This run uses the ASAP7 PDK with modified .lib files. The gates' delay, capacitance and power values were changed, so the results differ from those of the original ASAP7. The other PDK files (.lef, .gds, wire RC) are unchanged.

==> config.mk <==
export PLATFORM = asap7
export DESIGN_NAME = ref_sample_fetcher
export DESIGN_NICKNAME = d
export VERILOG_FILES = /design/src/rtl/ref_sample_fetcher.sv
export SDC_FILE = /design/constraint.sdc
export NUM_CORES = 1
export LEC_CHECK = 0
export BUFFER_PORTS_ARGS = -buffer_cell BUFx2_ASAP7_75t_R
export CELL_PAD_IN_SITES_DETAIL_PLACEMENT = 0
export CELL_PAD_IN_SITES_GLOBAL_PLACEMENT = 1
export CORE_MARGIN = 3
export CORE_UTILIZATION = 48
export CORNER = TC
export DETAILED_ROUTE_END_ITERATION = 10
export PLACE_DENSITY_LB_ADDON = 0.1
export SYNTH_ARGS = -nofsm -noshare
export SYNTH_HDL_FRONTEND = slang
export SYNTH_SLANG_ARGS = --single-unit
export TC_NLDM_LIB_FILES = /design/modified/asap7sc7p5t_AO_RVT_TT_nldm_211120.lib /design/modified/asap7sc7p5t_INVBUF_RVT_TT_nldm_220122.lib /design/modified/asap7sc7p5t_OA_RVT_TT_nldm_211120.lib /design/modified/asap7sc7p5t_SIMPLE_RVT_TT_nldm_211120.lib /design/modified/asap7sc7p5t_SEQ_RVT_TT_nldm_220123.lib
==> constraint.sdc <==
# times in ps, capacitances in fF
create_clock -name clk -period 1170 [get_ports clk]
set_clock_uncertainty 20 [all_clocks]
set_input_delay 58.5 -clock clk [delete_from_list [all_inputs] [get_ports clk]]
set_output_delay 58.5 -clock clk [all_outputs]
set_load 2 [all_outputs]
==> src/rtl/ref_sample_fetcher.sv <==
// ref_sample_fetcher
//   Fetches the 9x9 integer reference window for one 4x4 block from the
//   reference-frame memory and hands it to the interpolator one 9-sample line
//   at a time. Window origin = block position + integer MV - 2 (6-tap support).
//   Out-of-frame coordinates are clamped to the nearest edge sample.
//
// Ports
//   clk, reset_all              : clock, synchronous active-high reset
//   start                       : one-cycle request, sampled only when idle
//   coord_x, coord_y            : block top-left position (unsigned)
//   mv_x_integer, mv_y_integer  : integer motion vector (signed)
//   mem_rd, mem_addr, mem_rdata : reference memory read port (1-cycle latency)
//   line_valid, line_ready      : line handshake towards the interpolator
//   integer_samples             : 9 samples, sample k at [8k+7:8k]
//   line_idx                    : line being fetched / presented (0..8)
//   busy, done                  : activity flag, end-of-window pulse
module ref_sample_fetcher #(
  parameter int unsigned FRAME_W   = 64,
  parameter int unsigned FRAME_H   = 64,
  parameter int unsigned ADDR_BITS = 12
) (
  input  logic                 clk,
  input  logic                 reset_all,
  input  logic                 start,
  input  logic [7:0]           coord_x,
  input  logic [7:0]           coord_y,
  input  logic [14:0]          mv_x_integer,
  input  logic [14:0]          mv_y_integer,
  output logic                 mem_rd,
  output logic [ADDR_BITS-1:0] mem_addr,
  input  logic [7:0]           mem_rdata,
  output logic                 line_valid,
  input  logic                 line_ready,
  output logic [71:0]          integer_samples,
  output logic [3:0]           line_idx,
  output logic                 busy,
  output logic                 done
);

  localparam int unsigned XW   = $clog2(FRAME_W);
  localparam logic [17:0] XMax = 18'(FRAME_W - 1);
  localparam logic [17:0] YMax = 18'(FRAME_H - 1);

  typedef enum logic [1:0] {StIdle, StFetch, StPresent, StFin} state_e;

  state_e state_q, state_d;

  logic [16:0] x0_q, y0_q;       // window origin, two's complement
  logic [3:0]  rd_cnt_q;         // reads issued for the current line
  logic [3:0]  cap_cnt_q;        // bytes captured for the current line
  logic        rd_pend_q;        // a read was issued last cycle; data is on mem_rdata
  logic [3:0]  line_idx_q;
  logic [71:0] samples_q;

  logic [16:0]          origin_x, origin_y;
  logic [17:0]          xs, ys;
  logic [ADDR_BITS-1:0] xs_c, ys_c;

  assign origin_x = 17'(coord_x) + {{2{mv_x_integer[14]}}, mv_x_integer} - 17'd2;
  assign origin_y = 17'(coord_y) + {{2{mv_y_integer[14]}}, mv_y_integer} - 17'd2;

  // Sign-extend to 18 bits so origin + offset cannot overflow.
  assign xs = {x0_q[16], x0_q} + {14'd0, rd_cnt_q};
  assign ys = {y0_q[16], y0_q} + {14'd0, line_idx_q};

  // Edge padding: clamp each coordinate into the frame.
  always_comb begin
    xs_c = '0;
    ys_c = '0;
    if (xs[17])          xs_c = '0;
    else if (xs > XMax)  xs_c = ADDR_BITS'(FRAME_W - 1);
    else                 xs_c = ADDR_BITS'(xs);
    if (ys[17])          ys_c = '0;
    else if (ys > YMax)  ys_c = ADDR_BITS'(FRAME_H - 1);
    else                 ys_c = ADDR_BITS'(ys);
  end

  // State register
  always_ff @(posedge clk) begin
    if (reset_all) state_q <= StIdle;
    else           state_q <= state_d;
  end

  // Next-state logic
  always_comb begin
    state_d = state_q;
    unique case (state_q)
      StIdle:    if (start) state_d = StFetch;
      StFetch:   if (rd_pend_q && cap_cnt_q == 4'd8) state_d = StPresent;
      StPresent: if (line_ready) state_d = (line_idx_q < 4'd8) ? StFetch : StFin;
      StFin:     state_d = StIdle;
      default:   state_d = StIdle;
    endcase
  end

  // Output logic
  always_comb begin
    mem_rd          = (state_q == StFetch) && (rd_cnt_q < 4'd9);
    mem_addr        = mem_rd ? ((ys_c << XW) | xs_c) : '0;
    line_valid      = (state_q == StPresent);
    busy            = (state_q != StIdle);
    done            = (state_q == StFin);
    line_idx        = line_idx_q;
    integer_samples = samples_q;
  end

  // Datapath registers
  always_ff @(posedge clk) begin
    if (reset_all) begin
      x0_q       <= '0;
      y0_q       <= '0;
      rd_cnt_q   <= '0;
      cap_cnt_q  <= '0;
      rd_pend_q  <= 1'b0;
      line_idx_q <= '0;
      samples_q  <= '0;
    end else begin
      // Pending flag doubles as the capture strobe; reset clears it so any
      // in-flight byte is dropped.
      rd_pend_q <= mem_rd;
      unique case (state_q)
        StIdle: begin
          if (start) begin
            x0_q       <= origin_x;
            y0_q       <= origin_y;
            line_idx_q <= '0;
            rd_cnt_q   <= '0;
            cap_cnt_q  <= '0;
          end
        end
        StFetch: begin
          if (rd_cnt_q < 4'd9) rd_cnt_q <= rd_cnt_q + 4'd1;
          if (rd_pend_q) begin
            // Shift right so the first byte ends up at [7:0].
            samples_q <= {mem_rdata, samples_q[71:8]};
            cap_cnt_q <= cap_cnt_q + 4'd1;
          end
        end
        StPresent: begin
          if (line_ready && line_idx_q < 4'd8) begin
            line_idx_q <= line_idx_q + 4'd1;
            rd_cnt_q   <= '0;
            cap_cnt_q  <= '0;
          end
        end
        default: ;
      endcase
    end
  end

endmodule
==> asap7_excerpts/config.mk <==
# From asap7/config.mk (excerpt)
# A value set with ?= is a default, which the design's own settings replace.
export DONT_USE_CELLS          = *x1p*_ASAP7* *xp*_ASAP7*
export DONT_USE_CELLS          += SDF* ICG*
export MIN_ROUTING_LAYER       ?= M2
export MIN_CLK_ROUTING_LAYER   ?= M4
export MAX_ROUTING_LAYER       ?= M7
==> asap7_excerpts/tech.lef <==
# From asap7/lef/asap7_tech_1x_201209.lef (excerpt)
LAYER M1
  TYPE ROUTING ;
  DIRECTION VERTICAL ;
  PITCH 0.036 ;
  WIDTH 0.018 ;
END M1
LAYER M2
  TYPE ROUTING ;
  DIRECTION HORIZONTAL ;
  WIDTH 0.018 ;
  PITCH 0.045 0.036 ;
END M2
LAYER M3
  TYPE ROUTING ;
  DIRECTION VERTICAL ;
  PITCH 0.036 ;
  WIDTH 0.018 ;
END M3
LAYER M4
  TYPE ROUTING ;
  DIRECTION HORIZONTAL ;
  PITCH 0.048 ;
  WIDTH 0.024 ;
END M4
LAYER M5
  TYPE ROUTING ;
  DIRECTION VERTICAL ;
  PITCH 0.048 ;
  WIDTH 0.024 ;
END M5
LAYER M6
  TYPE ROUTING ;
  DIRECTION HORIZONTAL ;
  PITCH 0.064 ;
  WIDTH 0.032 ;
END M6
LAYER M7
  TYPE ROUTING ;
  DIRECTION VERTICAL ;
  PITCH 0.064 ;
  WIDTH 0.032 ;
  TYPE ROUTING ;
  DIRECTION VERTICAL ;
END M7
# From asap7/lef/asap7sc7p5t_28_R_1x_220121a.lef (excerpt)
SITE asap7sc7p5t
  CLASS CORE ;
  SIZE 0.054 BY 0.270 ;
END asap7sc7p5t
==> asap7_excerpts/setRC.tcl <==
# From asap7/setRC.tcl (excerpt)
# Resistance in kohm and capacitance in fF, per um of wire. Final timing uses extracted values instead.
set_layer_rc -layer M2 -resistance 4.62311E-02 -capacitance 1.84542E-01
set_layer_rc -layer M3 -resistance 3.63251E-02 -capacitance 1.53955E-01
set_layer_rc -layer M4 -resistance 2.03083E-02 -capacitance 1.89434E-01
set_layer_rc -layer M5 -resistance 1.93005E-02 -capacitance 1.71593E-01
set_layer_rc -layer M6 -resistance 1.18619E-02 -capacitance 1.76146E-01
set_layer_rc -layer M7 -resistance 1.25311E-02 -capacitance 1.47030E-01
set_wire_rc -signal -resistance 3.23151E-02 -capacitance 1.73323E-01
set_wire_rc -clock -resistance 5.13971E-02 -capacitance 1.44549E-01
==> asap7_excerpts/modified/cells.lib <==
/* modified .lib: these are not the original PDK's values */
/* An excerpt, not the whole library; the values are the modified ones that the flow read. It holds,
   for a selection of cell families, the type with the most total area after synthesis (run 1). Some
   cells of the worst setup path after synthesis (run 1) are included. Delay tables are given for
   some arcs of that path, cut to the rows and columns near its slews and loads. Where several
   tables fit an arc's edges, the slowest sets its delay; tables that set no delay on this path are
   left out. Further tables are examples, with their first few index points only. Units and nominal
   conditions, the same in each file, are given once. Everything else is left out. */
/* /design/modified/asap7sc7p5t_AO_RVT_TT_nldm_211120.lib (modified) */
library (asap7sc7p5t_AO_RVT_TT_nldm_211120) {
  delay_model : table_lookup;
  capacitive_load_unit (1,ff);
  leakage_power_unit : "1pW";
  time_unit : "1ps";
  voltage_unit : "1V";
  input_threshold_pct_fall : 50;
  input_threshold_pct_rise : 50;
  nom_voltage : 0.7;
  output_threshold_pct_fall : 50;
  output_threshold_pct_rise : 50;
  slew_lower_threshold_pct_fall : 10;
  slew_lower_threshold_pct_rise : 10;
  slew_upper_threshold_pct_fall : 90;
  slew_upper_threshold_pct_rise : 90;
  lu_table_template (delay_template_7x7_x1) {
    variable_1 : input_net_transition;
    variable_2 : total_output_net_capacitance;
  }
  cell (AO21x1_ASAP7_75t_R) {
    area : 0.08748;
    leakage_power () {
      value : 81.2931;
    }
    pin (Y) {
      direction : output;
      function : "(A1 * A2) + (B)";
      max_capacitance : 46.08;
    }
    pin (A1) {
      direction : input;
      capacitance : 0.528224;
    }
    pin (A2) {
      direction : input;
      capacitance : 0.541519;
    }
    pin (B) {
      direction : input;
      capacitance : 0.5422;
    }
  }
  cell (AOI21x1_ASAP7_75t_R) {
    area : 0.11664;
    pin (Y) {
      direction : output;
      function : "(!A1 * !B) + (!A2 * !B)";
      max_capacitance : 23.04;
      timing () {
        related_pin : "A2";
        timing_sense : negative_unate;
        timing_type : combinational;
        cell_fall (delay_template_7x7_x1) {
          index_1 ("20, 40");
          index_2 ("0.36, 0.72");
          values ( \
            "14.1377, 16.0088", \
            "17.9015, 20.266" \
          );
        }
      }
    }
    pin (A1) {
      direction : input;
      capacitance : 1.05689;
    }
    pin (A2) {
      direction : input;
      capacitance : 0.915125;
    }
    pin (B) {
      direction : input;
      capacitance : 1.07765;
    }
  }
}
/* /design/modified/asap7sc7p5t_INVBUF_RVT_TT_nldm_220122.lib (modified) */
library (asap7sc7p5t_INVBUF_RVT_TT_nldm_211120) {
  lu_table_template (delay_template_7x7_x1) {
    variable_1 : input_net_transition;
    variable_2 : total_output_net_capacitance;
  }
  power_lut_template (power_template_7x7_x1) {
    variable_1 : input_transition_time;
    variable_2 : total_output_net_capacitance;
  }
  cell (BUFx2_ASAP7_75t_R) {
    area : 0.0729;
    leakage_power () {
      value : 133.697;
    }
    pin (Y) {
      direction : output;
      function : "A";
      max_capacitance : 92.16;
      timing () {
        related_pin : "A";
        timing_sense : positive_unate;
        timing_type : combinational;
        cell_fall (delay_template_7x7_x1) {
          index_1 ("10, 20");
          index_2 ("1.44, 2.88");
          values ( \
            "38.2932, 44.1269", \
            "45.2852, 50.9563" \
          );
        }
      }
      internal_power () {
        related_pin : "A";
        rise_power (power_template_7x7_x1) {
          index_1 ("5, 10");
          index_2 ("1.44, 2.88, 5.76");
          values ( \
            "0.0973241, 0.101978, 0.106181", \
            "0.0952829, 0.0995506, 0.10431" \
          );
        }
      }
    }
    pin (A) {
      direction : input;
      capacitance : 0.406052;
    }
  }
  cell (INVx1_ASAP7_75t_R) {
    area : 0.04374;
    leakage_power () {
      value : 32.7416;
    }
    pin (Y) {
      direction : output;
      function : "!A";
      max_capacitance : 46.08;
      timing () {
        related_pin : "A";
        timing_sense : negative_unate;
        timing_type : combinational;
        cell_fall (delay_template_7x7_x1) {
          index_1 ("80, 160, 320");
          index_2 ("0.72, 1.44");
          values ( \
            "33.6736, 46.0127", \
            "43.6859, 60.6035", \
            "55.4984, 78.5679" \
          );
        }
      }
    }
    pin (A) {
      direction : input;
      capacitance : 0.51454;
    }
  }
}
/* /design/modified/asap7sc7p5t_OA_RVT_TT_nldm_211120.lib (modified) */
library (asap7sc7p5t_OA_RVT_TT_nldm_211120) {
  lu_table_template (delay_template_7x7_x1) {
    variable_1 : input_net_transition;
    variable_2 : total_output_net_capacitance;
  }
  power_lut_template (power_template_7x7_x1) {
    variable_1 : input_transition_time;
    variable_2 : total_output_net_capacitance;
  }
  cell (OA211x2_ASAP7_75t_R) {
    area : 0.11664;
    leakage_power () {
      value : 186.966;
    }
    pin (Y) {
      direction : output;
      function : "(A1 * B * C) + (A2 * B * C)";
      max_capacitance : 92.16;
      internal_power () {
        related_pin : "C";
        when : "(!A1 * A2 * B)";
        rise_power (power_template_7x7_x1) {
          index_1 ("5, 10");
          index_2 ("1.44, 2.88, 5.76");
          values ( \
            "0.09305, 0.0961064, 0.100012", \
            "0.0920754, 0.0952007, 0.099374" \
          );
        }
      }
    }
    pin (A1) {
      direction : input;
      capacitance : 0.375831;
    }
    pin (A2) {
      direction : input;
      capacitance : 0.398019;
    }
    pin (B) {
      direction : input;
      capacitance : 0.303235;
    }
    pin (C) {
      direction : input;
      capacitance : 0.31143;
    }
  }
  cell (OA21x2_ASAP7_75t_R) {
    area : 0.10206;
    pin (Y) {
      direction : output;
      function : "(A1 * B) + (A2 * B)";
      max_capacitance : 92.16;
      timing () {
        related_pin : "A2";
        timing_sense : positive_unate;
        timing_type : combinational;
        cell_fall (delay_template_7x7_x1) {
          index_1 ("10, 20, 40");
          index_2 ("1.44, 2.88, 5.76");
          values ( \
            "25.3639, 28.8631, 34.6462", \
            "28.546, 32.0439, 37.8418", \
            "34.6248, 38.1429, 43.9653" \
          );
        }
      }
    }
    pin (A1) {
      direction : input;
      capacitance : 0.427107;
    }
    pin (A2) {
      direction : input;
      capacitance : 0.450366;
    }
    pin (B) {
      direction : input;
      capacitance : 0.440944;
    }
  }
}
/* /design/modified/asap7sc7p5t_SIMPLE_RVT_TT_nldm_211120.lib (modified) */
library (asap7sc7p5t_SIMPLE_RVT_TT_nldm_211120) {
  lu_table_template (delay_template_7x7_x1) {
    variable_1 : input_net_transition;
    variable_2 : total_output_net_capacitance;
  }
  cell (AND2x2_ASAP7_75t_R) {
    area : 0.08748;
    leakage_power () {
      value : 152.782;
    }
    pin (Y) {
      direction : output;
      function : "(A * B)";
      max_capacitance : 92.16;
      timing () {
        related_pin : "A";
        timing_sense : positive_unate;
        timing_type : combinational;
        cell_rise (delay_template_7x7_x1) {
          index_1 ("5, 10");
          index_2 ("1.44, 2.88");
          values ( \
            "29.4324, 34.8597", \
            "31.267, 36.678" \
          );
        }
      }
    }
    pin (A) {
      direction : input;
      capacitance : 0.536492;
    }
    pin (B) {
      direction : input;
      capacitance : 0.584217;
    }
  }
  cell (FAx1_ASAP7_75t_R) {
    area : 0.20412;
    pin (CON) {
      direction : output;
      function : "(!A * !B) + (!A * !CI) + (!B * !CI)";
      max_capacitance : 46.08;
      timing () {
        related_pin : "CI";
        timing_sense : negative_unate;
        timing_type : combinational;
        when : "(!A * B)";
        cell_rise (delay_template_7x7_x1) {
          index_1 ("20, 40");
          index_2 ("0.72, 1.44");
          values ( \
            "40.8698, 51.2996", \
            "52.1844, 62.9835" \
          );
        }
      }
    }
    pin (SN) {
      direction : output;
      function : "(A * B * !CI) + (A * !B * CI) + (!A * B * CI) + (!A * !B * !CI)";
      max_capacitance : 46.08;
    }
    pin (A) {
      direction : input;
      capacitance : 1.42503;
    }
    pin (B) {
      direction : input;
      capacitance : 1.55743;
    }
    pin (CI) {
      direction : input;
      capacitance : 1.16568;
    }
  }
  cell (MAJx2_ASAP7_75t_R) {
    area : 0.13122;
    leakage_power () {
      value : 204.507;
    }
    pin (Y) {
      direction : output;
      function : "(A * B) + (A * C) + (B * C)";
      max_capacitance : 92.16;
    }
    pin (A) {
      direction : input;
      capacitance : 0.466142;
    }
    pin (B) {
      direction : input;
      capacitance : 0.879614;
    }
    pin (C) {
      direction : input;
      capacitance : 0.748028;
    }
  }
  cell (NAND2x1_ASAP7_75t_R) {
    area : 0.08748;
    leakage_power () {
      value : 109.483;
    }
    pin (Y) {
      direction : output;
      function : "(!A) + (!B)";
      max_capacitance : 46.08;
      timing () {
        related_pin : "A";
        timing_sense : negative_unate;
        timing_type : combinational;
        cell_rise (delay_template_7x7_x1) {
          index_1 ("5, 10");
          index_2 ("0.72, 1.44, 2.88");
          values ( \
            "14.7355, 18.9446, 27.1544", \
            "17.1713, 21.5187, 29.701" \
          );
        }
      }
    }
    pin (A) {
      direction : input;
      capacitance : 1.109;
    }
    pin (B) {
      direction : input;
      capacitance : 1.10917;
    }
  }
  cell (NOR2x1_ASAP7_75t_R) {
    area : 0.08748;
    leakage_power () {
      value : 75.4978;
    }
    pin (Y) {
      direction : output;
      function : "(!A * !B)";
      max_capacitance : 46.08;
      timing () {
        related_pin : "B";
        timing_sense : negative_unate;
        timing_type : combinational;
        cell_rise (delay_template_7x7_x1) {
          index_1 ("10, 20, 40");
          index_2 ("0.72, 1.44, 2.88");
          values ( \
            "13.2103, 17.312, 24.9865", \
            "16.6979, 21.5223, 29.4073", \
            "21.3188, 27.7629, 37.8904" \
          );
        }
      }
    }
    pin (A) {
      direction : input;
      capacitance : 0.951292;
    }
    pin (B) {
      direction : input;
      capacitance : 0.966321;
    }
  }
  cell (OR3x1_ASAP7_75t_R) {
    area : 0.08748;
    leakage_power () {
      value : 100.762;
    }
    pin (Y) {
      direction : output;
      function : "(A) + (B) + (C)";
      max_capacitance : 46.08;
      timing () {
        related_pin : "A";
        timing_sense : positive_unate;
        timing_type : combinational;
        cell_fall (delay_template_7x7_x1) {
          index_1 ("20, 40, 80");
          index_2 ("0.72, 1.44, 2.88");
          values ( \
            "44.4838, 49.8644, 58.7351", \
            "52.6922, 58.1943, 67.1608", \
            "64.9445, 70.5774, 79.7974" \
          );
        }
      }
    }
    pin (A) {
      direction : input;
      capacitance : 0.526443;
    }
    pin (B) {
      direction : input;
      capacitance : 0.492225;
    }
    pin (C) {
      direction : input;
      capacitance : 0.49248;
    }
  }
  cell (XNOR2x2_ASAP7_75t_R) {
    area : 0.16038;
    leakage_power () {
      value : 137.191;
    }
    pin (Y) {
      direction : output;
      function : "(A * B) + (!A * !B)";
      max_capacitance : 92.16;
      timing () {
        related_pin : "A";
        timing_sense : positive_unate;
        timing_type : combinational;
        when : "B";
        cell_rise (delay_template_7x7_x1) {
          index_1 ("5, 10, 20");
          index_2 ("1.44, 2.88, 5.76");
          values ( \
            "39.9959, 46.7458, 58.3375", \
            "42.1047, 48.8538, 60.4478", \
            "46.2108, 52.9375, 64.4883" \
          );
        }
      }
    }
    pin (A) {
      direction : input;
      capacitance : 0.739218;
    }
    pin (B) {
      direction : input;
      capacitance : 0.714664;
    }
  }
}
/* /design/modified/asap7sc7p5t_SEQ_RVT_TT_nldm_220123.lib (modified) */
library (asap7sc7p5t_SEQ_RVT_TT_nldm_220123) {
  lu_table_template (delay_template_7x7) {
    variable_1 : input_net_transition;
    variable_2 : total_output_net_capacitance;
  }
  power_lut_template (passive_power_template_7x1) {
    variable_1 : input_transition_time;
  }
  cell (DFFHQNx1_ASAP7_75t_R) {
    area : 0.2916;
    leakage_power () {
      value : 130.95;
    }
    pin (QN) {
      direction : output;
      function : "IQN";
      max_capacitance : 46.08;
      timing () {
        related_pin : "CLK";
        timing_sense : non_unate;
        timing_type : rising_edge;
        cell_fall (delay_template_7x7) {
          index_1 ("5, 10");
          index_2 ("0.72, 1.44, 2.88");
          values ( \
            "51.752, 57.7172, 67.1972", \
            "53.7342, 59.6978, 69.1787" \
          );
        }
      }
    }
    pin (CLK) {
      direction : input;
      capacitance : 0.398778;
      internal_power () {
        when : "(!D * !QN)";
        fall_power (passive_power_template_7x1) {
          index_1 ("5, 10, 20");
          values ( \
            "0.522192, 0.519069, 0.5137" \
          );
        }
      }
    }
    pin (D) {
      direction : input;
      capacitance : 0.46941;
    }
    ff (IQN,IQNN) {
      clocked_on : "CLK";
      next_state : "!D";
    }
  }
}
Results with the modified .lib:
* The excerpt's cells in the synthesized netlist (run 1)
Cells by type:
- DFFHQNx1 | count 119, total area 34.700 um2
- OA211x2 | count 97, total area 11.314 um2
- BUFx2 | count 147, total area 10.716 um2
- XNOR2x2 | count 56, total area 8.981 um2
- NAND2x1 | count 101, total area 8.835 um2
- INVx1 | count 118, total area 5.161 um2
- NOR2x1 | count 34, total area 2.974 um2
- AO21x1 | count 32, total area 2.799 um2
- OR3x1 | count 32, total area 2.799 um2
- OA21x2 | count 27, total area 2.756 um2
- AND2x2 | count 25, total area 2.187 um2
- MAJx2 | count 10, total area 1.312 um2
- AOI21x1 | count 11, total area 1.283 um2
- FAx1 | count 6, total area 1.225 um2
- other types (23) | count 132, total area 16.359 um2
- all cells | count 947, total area 113.403 um2

* Worst setup path after synthesis (run 1), arc by arc
Ideal clock, no wire load.
Launch: path type reg-to-output, launch clock arrival 0.0 ps
Arc by arc:
- DFFHQNx1 | arc CLK->QN, transitions rise->fall, input transition 0.0 ps, fanout 3, output load 2.22 fF, arc delay 60.9 ps, arrival at the output 60.9 ps
- OR2x2 | arc A->Y, transitions fall->fall, input transition 34.6 ps, fanout 1, output load 0.41 fF, arc delay 42.3 ps, arrival at the output 103.2 ps
- BUFx2 | arc A->Y, transitions fall->fall, input transition 12.4 ps, fanout 2, output load 1.91 fF, arc delay 41.9 ps, arrival at the output 145.0 ps
- FAx1 | arc CI->CON, transitions fall->rise, input transition 21.3 ps, fanout 2, output load 1.23 fF, arc delay 49.0 ps, arrival at the output 194.1 ps
- INVx1 | arc A->Y, transitions rise->fall, input transition 81.8 ps, fanout 1, output load 0.75 fF, arc delay 34.4 ps, arrival at the output 228.4 ps
- MAJx2 | arc C->Y, transitions fall->fall, input transition 40.9 ps, fanout 1, output load 0.75 fF, arc delay 62.5 ps, arrival at the output 290.9 ps
- MAJx2 | arc C->Y, transitions fall->fall, input transition 18.7 ps, fanout 6, output load 3.20 fF, arc delay 62.7 ps, arrival at the output 353.6 ps
- OR5x1 | arc D->Y, transitions fall->fall, input transition 32.9 ps, fanout 2, output load 1.93 fF, arc delay 85.7 ps, arrival at the output 439.3 ps
- NOR2x1 | arc B->Y, transitions fall->rise, input transition 37.6 ps, fanout 1, output load 0.92 fF, arc delay 22.5 ps, arrival at the output 461.8 ps
- AOI21x1 | arc A2->Y, transitions rise->fall, input transition 27.3 ps, fanout 1, output load 0.52 fF, arc delay 16.4 ps, arrival at the output 478.2 ps
- OR3x1 | arc A->Y, transitions fall->fall, input transition 23.7 ps, fanout 6, output load 2.59 fF, arc delay 58.5 ps, arrival at the output 536.7 ps
- OA21x2 | arc A2->Y, transitions fall->fall, input transition 36.4 ps, fanout 1, output load 2.00 fF, arc delay 34.9 ps, arrival at the output 571.6 ps
End of the path: arrival 571.6 ps, required time 1091.5 ps, slack 519.9 ps

Results with the modified .lib:
==> summary.md, run 1 <==
| Metric | Value |
|---|---|
| Post-synthesis to final-layout area growth | 9.67% |
| Vias/cell | 6.74 |
| Run status | completed |
| Clock-pin slew on the worst setup and hold paths | 28 ps |
| Critical register-to-register path endpoint | integer_samples[16] |
| Power per unit of standard cell area | 2140 nW/um2 |
| Share of the clock period used by the worst path | 73.8% |
| Number of H-tree levels | 4 |
| CP delay by family, top | adder cells |
| Leading register cell type out of synthesis | DFFHQNx1_ASAP7_75t_R |
| Clock latency at the later pin of the worst-skew pair | 155 ps |
| Via count | 7,626 |
| Syn avg cell area | 0.120 um2 |
| Overall die area | 457 um2 |
| Power Total | 266 uW |
| DIE HEIGHT | 21.4 um |
| Sum of buffers and inverters on the critical path | 2 |
| Ports | 150 |
| Count of distinct cell types in the synthesized netlist | 37 |
| Register area | 34.7 um2 |
| Number of fill cells in the layout | 1,283 |
| Total clock sinks | 119 |
| Avg WL per Cell | 2.09 um |
| Slew at the pin with the worst max-slew slack | 266 ps |
| Post-CTS Setup Repair Bufs | 0 |
| Nets in the synthesized netlist | 1,011 |
| Critical Setup Path Class | flip-flop to output port |
| Antenna diode instance count | 0 |
| Total length of routed wires | 2.36 mm |
| Startpoint of the most critical setup path | rd_cnt_q[0] |
| Hold Vio Cnt, Final | 0 |
| WP data arrival | 785 ps |
| Global-route wire length before repair | 3.69 mm |
| Crit-path max FO | 6 |
| Vias in the first global route | 7,298 |
| Critical path cell sequence | OR2x2 -> FAx1 -> INVx1 -> MAJx2 -> MAJx2 -> OR3x1 -> OR3x1 -> AO22x1 -> AO21x1 -> OA21x2 -> BUFx2 |
| Min Tclk post-route | 863 ps |
| Fraction of the yosys area taken by sequential cells | 30.6% |
| Post-route worst hold slack | 8.44 ps |
| Dpl cell area | 116 um2 |
| Summed negative setup slack over all endpoints | 0 ps |
| Final count of pins violating max slew | 0 |
| Synth warnings | 1 |
| Post-detail-place hpwl | 1.86 mm |
| Maximum number of pins on one net before global-route repair | 81 |
| CTS tree | done |
| Initial cell density of the core | 48.9% |
| Cell at the root of the clock tree | BUFx4_ASAP7_75t_R |
| R2R Path Start | state_q[1] |
| FF-to-FF setup slack | 541 ps |
| Number of nets still failing antenna checks after routing | 0 |
| Cell taking the most area after synthesis | DFFHQNx1_ASAP7_75t_R |
| R2R depth | 6 |
| Number of maximum-capacitance violations | 0 |
| Maximum clock frequency | 1160 MHz |
| Worst hold-check path type | input port to flip-flop |
| IO Port Bufs | 149 |
| Required time of the critical path | 1092 ps |
| Critical-path cell with the highest stage delay | DFFHQNx1_ASAP7_75t_R |
| Worst min-delay path startpoint | mv_x_integer[2] |
| Setup repair after global routing missed its margin | no |
| Ratio of cells with drive above 1 in the final layout | 48.2% |
| Most frequent cell after synthesis | BUFx2_ASAP7_75t_R |
| Maximum clock insertion buffer count | 2 |
| Core Box Area | 232 um2 |
| Number of placement rows | 56 |
| TritonRoute pass-1 iters | 4 |
| Leftover overflow at the end of global routing | 0 |
| Peak supply drop | 0.000923 V |
| GRT Overall Usage | 6.15% |
| Type of element launching the critical path | flip-flop |
| Flip-flop and latch count after synthesis | 119 |
| Number of setup violations in the final report | 0 |
| Kind of end point of the critical path | output port |
| Syn Std Cell Area | 113 um2 |
| Post-CTS resize count | 0 |
| Total non-filler cell area in the finished layout | 124 um2 |
| Mapped Cells | 947 |
| DRC errors left | 0 |
| Worst-case hold path end point | x0_q[4] |
| Hold Path Stages | 4 |
| Multi-input gate area in the final layout | 61.9 um2 |
| Top-area cell type share of the netlist area | 30.6% |
| CP peak stage delay | 80 ps |
| Share of synthesized registers carrying an async set or reset | 0% |
| Iter 0 DRT Violations | 125 |
| Post-layout net count | 1,071 |
| Slew margin rel. | 16.9% |
| Die Span X | 21.4 um |
| Ranking of synthesized cells by area | DFFHQNx1_ASAP7_75t_R, OA211x2_ASAP7_75t_R, BUFx2_ASAP7_75t_R |
| Pleak | 0.0989 uW |
| Final Wtd Congestion | 0.536 |
| Most frequent cells after synthesis | BUFx2_ASAP7_75t_R, DFFHQNx1_ASAP7_75t_R, INVx1_ASAP7_75t_R |
| Hold buffer count at cts | 41 |
| TritonCTS buffer count | 17 |
## through the flow
step                cells  worst slack, ps  utilization (%)
floorplan             947              520                -
global placement     1058              483             50.2
detailed placement   1058              475             50.2
CTS                  1131              302             53.6
global route         1132              276             53.6
finish               1132              307             53.6
## state kept, by name, indices dropped and copies added (netlist names)
register         cells
line_idx             4
rd_cnt_q             4
cap_cnt_q            4
integer_samples     72
rd_pend_q            1
state_q              2
y0_q                16
x0_q                16
## cells by family after synthesis
logic type	share of synthesized area, %
fa+ha+maj	2.24
flops	30.6
buf+inv	14.8
compound gates	20.5
xor+xnor	11.3
simple gates	20.5
## report_power, final
part	internal, uW	switching [uW]	total (uW)
clock network	38.8	46.6	85.4
logic	25.8	32.4	58.3
registers	117	5.45	122
## worst register-to-register path, stage delays in order, from the launching register on
cell and delay, ps:
DFFHQNx1_ASAP7_75t_R 101, INVx1_ASAP7_75t_R 85, OR3x1_ASAP7_75t_R 66, BUFx6f_ASAP7_75t_R 82
BUFx6f_ASAP7_75t_R 136, NAND2x1_ASAP7_75t_R 86, OA211x2_ASAP7_75t_R 36
## cell type report
class,instances,share of cell area (%)
multi-input cells,557,49.7
flip-flops and latches,119,27.9
repair buffers,194,11.5
inverters,118,4.17
clock buffers,19,2.90
well taps,112,2.63
clock inverters,13,1.11
## worst max-delay path by stage
stage,slack (ps),cells past startpoint,to
4_1_cts,302,11,mem_addr[5]
2_1_floorplan,520,11,mem_addr[7]
6_report,307,11,mem_addr[0]
3_3_place_gp,483,11,mem_addr[5]
3_5_place_dp,475,11,mem_addr[5]
5_1_grt,276,11,mem_addr[5]
## layout by cell type (no fill, tap or decap), drive strengths merged, types with 2 or more instances in the layout
| cell | count |
|---|---|
| INV | 130 |
| FA | 6 |
| BUF | 213 |
| OR3 | 32 |
| AND4 | 8 |
| AOI21 | 11 |
| OR2 | 20 |
| OA21 | 27 |
| OR4 | 11 |
| AND2 | 25 |
| MAJ | 10 |
| XOR2 | 23 |
| OAI22 | 6 |
| OA33 | 2 |
| AO22 | 3 |
| AND5 | 5 |
| OA211 | 97 |
| AO21 | 32 |
| AO31 | 3 |
| XNOR2 | 57 |
| NOR2 | 34 |
| DFFHQN | 119 |
| AO221 | 5 |
| AO32 | 2 |
| NAND2 | 101 |
| OAI21 | 11 |
| AND3 | 19 |
| OR5 | 3 |
## per-layer routing
layer / up-vias / global-route usage (%) / wire (um)
M5: 0 / 2.24 / 119
M4: 104 / 2.91 / 227
M3: 321 / 12.4 / 1150
M1: 3147 / - / -
M7: - / 0 / 0
M6: 0 / 0 / 0
M2: 4054 / 12.3 / 864
Power figures use the tool's default switching activity.
==> run 2, diff against run 1 <==
CORE_UTILIZATION = 45   (was 48)
clock period = 830 ps   (was 1170 ps; I/O delays follow)
Results with the modified .lib:
==> summary.md, run 2 (synthesis gave the netlist of run 1 again) <==
| Metric | Value |
|---|---|
| CP delay by family, top | adder cells |
| Cell at the root of the clock tree | BUFx4_ASAP7_75t_R |
| Required time of the critical path | 769 ps (-323 ps) |
| CTS tree | done |
| Commonest non-fill, non-tap cell in the layout | BUFx2_ASAP7_75t_R |
| Critical-path cell with the highest stage delay | DFFHQNx1_ASAP7_75t_R |
| Antenna diode instance count | 0 (unchanged) |
| Hold Vio Cnt, Final | 0 (unchanged) |
| Clock latency at the later pin of the worst-skew pair | 157 ps (+2 ps) |
| DRC errors left | 0 (unchanged) |
| Critical path cell sequence | OR2x2 -> FAx1 -> INVx1 -> MAJx2 -> MAJx2 -> OR3x1 -> OR3x1 -> AO22x2 -> AO21x1 -> OA21x2 -> BUFx6f |
| Core Util, Final | 53.2% (-0.46 points) |
| Share of the clock period used by the worst path | 99.3% |
| Type of element launching the critical path | flip-flop |
| Grt M4 use | 3.07% (+0.16 points) |
| Post-synthesis to final-layout area growth | 14.2% |
| Via count | 7,843 (+2.8%) |
| Number of H-tree levels | 4 (unchanged) |
| Ratio of cells with drive above 1 in the final layout | 50.6% (+2.4 points) |
| Core Box Area | 244 um2 (+5.0%) |
| Maximum clock frequency | 1210 MHz |
| Setup WS pre-CTS | 156 ps (-320 ps) |
| Power per unit of standard cell area | 2990 nW/um2 (+40%) |
| DIE HEIGHT | 21.9 um (+2.4%) |
| IO Port Bufs | 149 (unchanged) |
| Peak supply drop | 0.00125 V (+35%) |
| Slew margin rel. | 20.0% (+3.1 points) |
| Global-route wire length before repair | 3.77 mm (+2.2%) |
| Maximum number of pins on one net before global-route repair | 77 (-4.9%) |
| Slew at the pin with the worst max-slew slack | 256 ps (-9.87 ps) |
| Total clock sinks | 119 (unchanged) |
| R2R depth | 7 (+1) |
| Ports | 150 (unchanged) |
| Pleak | 0.107 uW (+8.3%) |
| Smallest setup slack after layout | 5.87 ps (-301 ps) |
| Critical Setup Path Class | flip-flop to output port |
| Hold Path Stages | 5 (+1) |
| Initial cell density of the core | 46.6% (-2.3 points) |
| Final count of pins violating max slew | 0 (unchanged) |
| Run status | completed |
| Worst hold-check path type | input port to flip-flop |
| WP data arrival | 763 ps (-22 ps) |
| Sum of buffers and inverters on the critical path | 2 (unchanged) |
| M3 routing resource usage after global routing | 11.1% (-1.3 points) |
| Post-layout net count | 1,116 (+4.2%) |
| Max reg flops | 72 (unchanged) |
| Number of nets still failing antenna checks after routing | 0 (unchanged) |
| GRT Overall Usage | 6.06% (-0.095 points) |
| Iter 0 DRT Violations | 269 (+120%) |
| Number of fill cells in the layout | 1,386 (+8.0%) |
| TritonRoute pass-1 iters | 4 (unchanged) |
| CP peak stage delay | 79 ps (about the same) |
| Crit-path max FO | 5 (-1) |
| Vias in the first global route | 7,362 (+0.88%) |
| Total non-filler cell area in the finished layout | 129 um2 (+4.1%) |
| Final Wtd Congestion | 0.541 (+0.88%) |
| Commonest cells after routing, fill and taps aside | BUFx2_ASAP7_75t_R, DFFHQNx1_ASAP7_75t_R, INVx1_ASAP7_75t_R |
| Post-route worst hold slack | 8.88 ps (+0.439 ps) |
| Die Span X | 21.9 um (+2.4%) |
| Vias/cell | 6.65 (-1.3%) |
| Layer with the highest usage after global routing | M2 |
| Post-detail-place hpwl | 1.85 mm (-0.33%) |
| Critical Path Stages | 11 (unchanged) |
| Number of setup violations in the final report | 0 (unchanged) |
| Global routing usage on M2 | 13.3% (+0.98 points) |
| Clock-pin slew on the worst setup and hold paths | 29 ps (about the same) |
| TritonCTS buffer count | 17 (unchanged) |
| Min Tclk post-route | 824 ps |
| Number of placement rows | 57 (+1.8%) |
| Dpl cell area | 117 um2 (+0.18%) |
| Overall die area | 478 um2 (+4.8%) |
| Maximum clock insertion buffer count | 2 (unchanged) |
| Kind of end point of the critical path | output port |
| Setup repair after global routing missed its margin | yes |
| Total length of routed wires | 2.43 mm (+3.0%) |
| Number of maximum-capacitance violations | 0 (unchanged) |
| Leftover overflow at the end of global routing | 0 (unchanged) |
| Avg WL per Cell | 2.06 um (-1.1%) |
## run 2: changes by cell type in the layout (fill, tap and decap cells not counted), sizes merged
cell | previous run | this run
CKINVDC | 1 | 2
BUF | 213 | 257
## run 2: area by class of cell
class                           instances  area, um2  area share, %
Inverter                              118       5.19           4.01
Tap cell                              114       3.32           2.57
Clock inverter                         14       1.87           1.44
Timing Repair Buffer                  239       19.0           14.7
Multi-Input combinational cell        557       61.9           47.8
Sequential cell                       119       34.7           26.8
Clock buffer                           18       3.48           2.69
## run 2: path summary, 6_finish.rpt
check,start,endpoint,slack (ps)
min reg2reg,y0_q[6],y0_q[6],40
max,rd_cnt_q[0],mem_addr[0],6
max reg2reg,state_q[0],y0_q[16],268
min,coord_y[1],y0_q[2],9
## run 2: worst register-to-register path: cells and delay by family, from the launching register on
family,cells,stage delay (ps)
AO/OA/AOI/OAI,2,80
buffers and inverters,3,170
flip-flops,1,104
AND/OR/NAND/NOR,2,171
## run 2: timing repair
action / CTS / global route
endpoints found under the setup margin: 10 / 12
pin swaps: 9 / 8
endpoints found under the hold margin: 41 / 0
gates resized for setup: 14 / 24
hold buffers: 80 / 0
setup buffers: 3 / 3
## run 2: through the flow
| step | std cells | total power (uW) | TNS, ps |
|---|---|---|---|
| after detailed placement | 1061 | 260 | 0 |
| final | 1179 | 387 | 0 |
| after floorplan | 947 | 248 | 0 |
| after global routing | 1179 | 403 | -140 |
| after CTS | 1176 | 389 | -69.0 |
| after global placement | 1061 | 260 | 0 |
## run 2: report_power, final
group / leakage [uW] / internal [uW] / total, uW / switching [uW]
logic: 0.0858 / 40.2 / 87.3 / 47.0
registers: 0.0150 / 165 / 172 / 7.62
clock network: 0.00622 / 54.9 / 127 / 72.2
## run 2: per-layer routing
metal,vias up,wire [um]
M1,3237,-
M7,-,0
M6,0,0
M3,300,1070
M2,4208,1000
M4,96,240
M5,2,119
==> run 3, diff against run 2 <==
CELL_PAD_IN_SITES_DETAIL_PLACEMENT = 2   (was 0)
CELL_PAD_IN_SITES_GLOBAL_PLACEMENT = 2   (was 1)
CORE_UTILIZATION = 36   (was 45)
Results with the modified .lib:
==> summary.md, run 3 (synthesis gave the netlist of run 1 again) <==
| Metric | Value |
|---|---|
| Run status | completed |
| TritonCTS buffer count | 17 (unchanged) |
| Vias/cell | 6.66 (about the same) |
| Iter 0 DRT Violations | 188 (-30%) |
| TritonRoute pass-1 iters | 3 (-1) |
| Critical Setup Path Class | flip-flop to output port |
| Cell at the root of the clock tree | BUFx4_ASAP7_75t_R |
| Crit-path max FO | 4 (-1) |
| Number of setup violations in the final report | 0 (unchanged) |
| Number of H-tree levels | 4 (unchanged) |
| Slew at the pin with the worst max-slew slack | 264 ps (+8.04 ps) |
| Detail Route M3 WL | 1.21 mm (+13%) |
| Die Span X | 23.7 um (+8.6%) |
| Register area | 34.7 um2 (unchanged) |
| Core Box Area | 306 um2 (+26%) |
| Total length of routed wires | 2.73 mm (+12%) |
| Post-synthesis to final-layout area growth | 14.2% (about the same) |
| DIE HEIGHT | 23.7 um (+8.6%) |
| FF-to-FF setup slack | 237 ps (-31 ps) |
| Total clock sinks | 119 (unchanged) |
| Wire length on M2 | 1.16 mm (+16%) |
| Dpl cells | 1,076 (+1.4%) |
| Initial cell density of the core | 37.1% (-9.5 points) |
| Via count | 7,910 (+0.85%) |
| Avg WL per Cell | 2.30 um (+12%) |
| Post-layout net count | 1,111 (-0.45%) |
| Kind of end point of the critical path | output port |
| Pleak | 0.106 uW (-0.65%) |
| Clock-pin slew on the worst setup and hold paths | 30 ps (about the same) |
| Required time of the critical path | 769 ps (about the same) |
| CTS tree | done |
| Number of nets still failing antenna checks after routing | 0 (unchanged) |
| Worst hold-check path type | input port to flip-flop |
| Number of placement rows | 64 (+12%) |
| M4 routed WL | 213 um (-11%) |
| Power per unit of standard cell area | 3000 nW/um2 (+0.45%) |
| Clock latency at the later pin of the worst-skew pair | 161 ps (+3 ps) |
| Final Instance Count excl. Fillers | 1,188 (+0.76%) |
| Multi-input gate area in the final layout | 61.9 um2 (unchanged) |
| Leftover overflow at the end of global routing | 0 (unchanged) |
| Highest metal used | M5 |
| DRC errors left | 0 (unchanged) |
| Number of maximum-capacitance violations | 0 (unchanged) |
| Maximum clock insertion buffer count | 2 (unchanged) |
| Final count of pins violating max slew | 0 (unchanged) |
| Number of fill cells in the layout | 2,006 (+45%) |
| Setup WS pre-CTS | 151 ps (-5.08 ps) |
| Commonest non-fill, non-tap cell in the layout | BUFx2_ASAP7_75t_R |
| Smallest setup slack after layout | 0.709 ps (-5.16 ps) |
| Overall die area | 564 um2 (+18%) |
| Maximum number of pins on one net before global-route repair | 83 (+7.8%) |
| Commonest cells after routing, fill and taps aside | BUFx2_ASAP7_75t_R, DFFHQNx1_ASAP7_75t_R, INVx1_ASAP7_75t_R |
| IO Port Bufs | 149 (unchanged) |
| Min Tclk post-route | 829 ps (+5.16 ps) |
| Ports | 150 (unchanged) |
| Global-route wire length before repair | 4.18 mm (+11%) |
| GRT Overall Usage | 5.77% (-0.29 points) |
| Max reg flops | 72 (unchanged) |
| WP data arrival | 768 ps (+5 ps) |
| Maximum clock frequency | 1210 MHz (-0.62%) |
| Share of the clock period used by the worst path | 99.9% (+0.62 points) |
| Hold Vio Cnt, Final | 0 (unchanged) |
| Power Total | 389 uW (+0.50%) |
| Setup repair after global routing missed its margin | yes |
| Slew margin rel. | 17.5% (-2.5 points) |
| Final Wtd Congestion | 0.532 (-1.6%) |
| Antenna diode instance count | 0 (unchanged) |
| Ratio of cells with drive above 1 in the final layout | 50.4% (-0.23 points) |
| Peak supply drop | 0.00105 V (-16%) |
| Vias in the first global route | 7,969 (+8.2%) |
| Type of element launching the critical path | flip-flop |
| Post-detail-place hpwl | 2.06 mm (+11%) |
==> run 3: worst max-delay path, cell delays in order (launching register included) <==
cell and delay, ps:
DFFHQNx1_ASAP7_75t_R 74, OR2x2_ASAP7_75t_R 46, FAx1_ASAP7_75t_R 38, INVx1_ASAP7_75t_R 51, MAJx2_ASAP7_75t_R 70, MAJx2_ASAP7_75t_R 60
OR3x1_ASAP7_75t_R 64, OR3x1_ASAP7_75t_R 52, AO22x2_ASAP7_75t_R 44, AO21x1_ASAP7_75t_R 45, OA21x2_ASAP7_75t_R 30, BUFx6f_ASAP7_75t_R 33
==> run 3: final cells by class <==
cell class / count / share of cell area (%)
multi-input combinational: 557 / 47.8
sequential: 119 / 26.8
timing repair buffer: 234 / 14.4
inverter: 118 / 4.01
tap: 128 / 2.88
clock buffer: 18 / 2.69
clock inverter: 14 / 1.45
==> run 3: worst paths after layout <==
check / from / to / depth (start not counted)
hold reg to reg: y0_q[6] / y0_q[6] / 1
hold / removal: mv_x_integer[8] / x0_q[11] / 5
setup / recovery: x0_q[0] / mem_addr[4] / 11
setup reg to reg: state_q[1] / integer_samples[66] / 6
==> run 3: report_power, final <==
| group | switching [uW] | internal, uW |
|---|---|---|
| Clock | 73.2 | 55.0 |
| Sequential | 7.71 | 165 |
| Combinational | 48.3 | 39.7 |
| Total | 129 | 259 |
==> run 3: timing repair <==
action                                 CTS  global route
setup endpoints to repair               12            12
resized for setup                       13            25
pin swaps                               10             7
setup buffers                            4             1
gates cloned                             0             0
endpoints found under the hold margin   41             2
hold buffers                            73             2
==> run 3: per-stage QoR <==
stage               util (%)  hold WS [ps]  instance area [um2]  TNS, ps
global route            42.3         0.561                  130     -233
floorplan                  -          37.1                  113        0
CTS                     42.0         0.180                  129    -28.7
finish                  42.3          4.36                  130        0
detailed placement      38.3          40.5                  117        0
global placement        38.3          39.8                  117        0
==> run 3: routing by layer <==
layer,up-vias,track usage (%)
M6,0,0
M2,4341,12.7
M4,93,2.47
M5,0,2.24
M7,-,0
M3,249,10.8
M1,3227,-
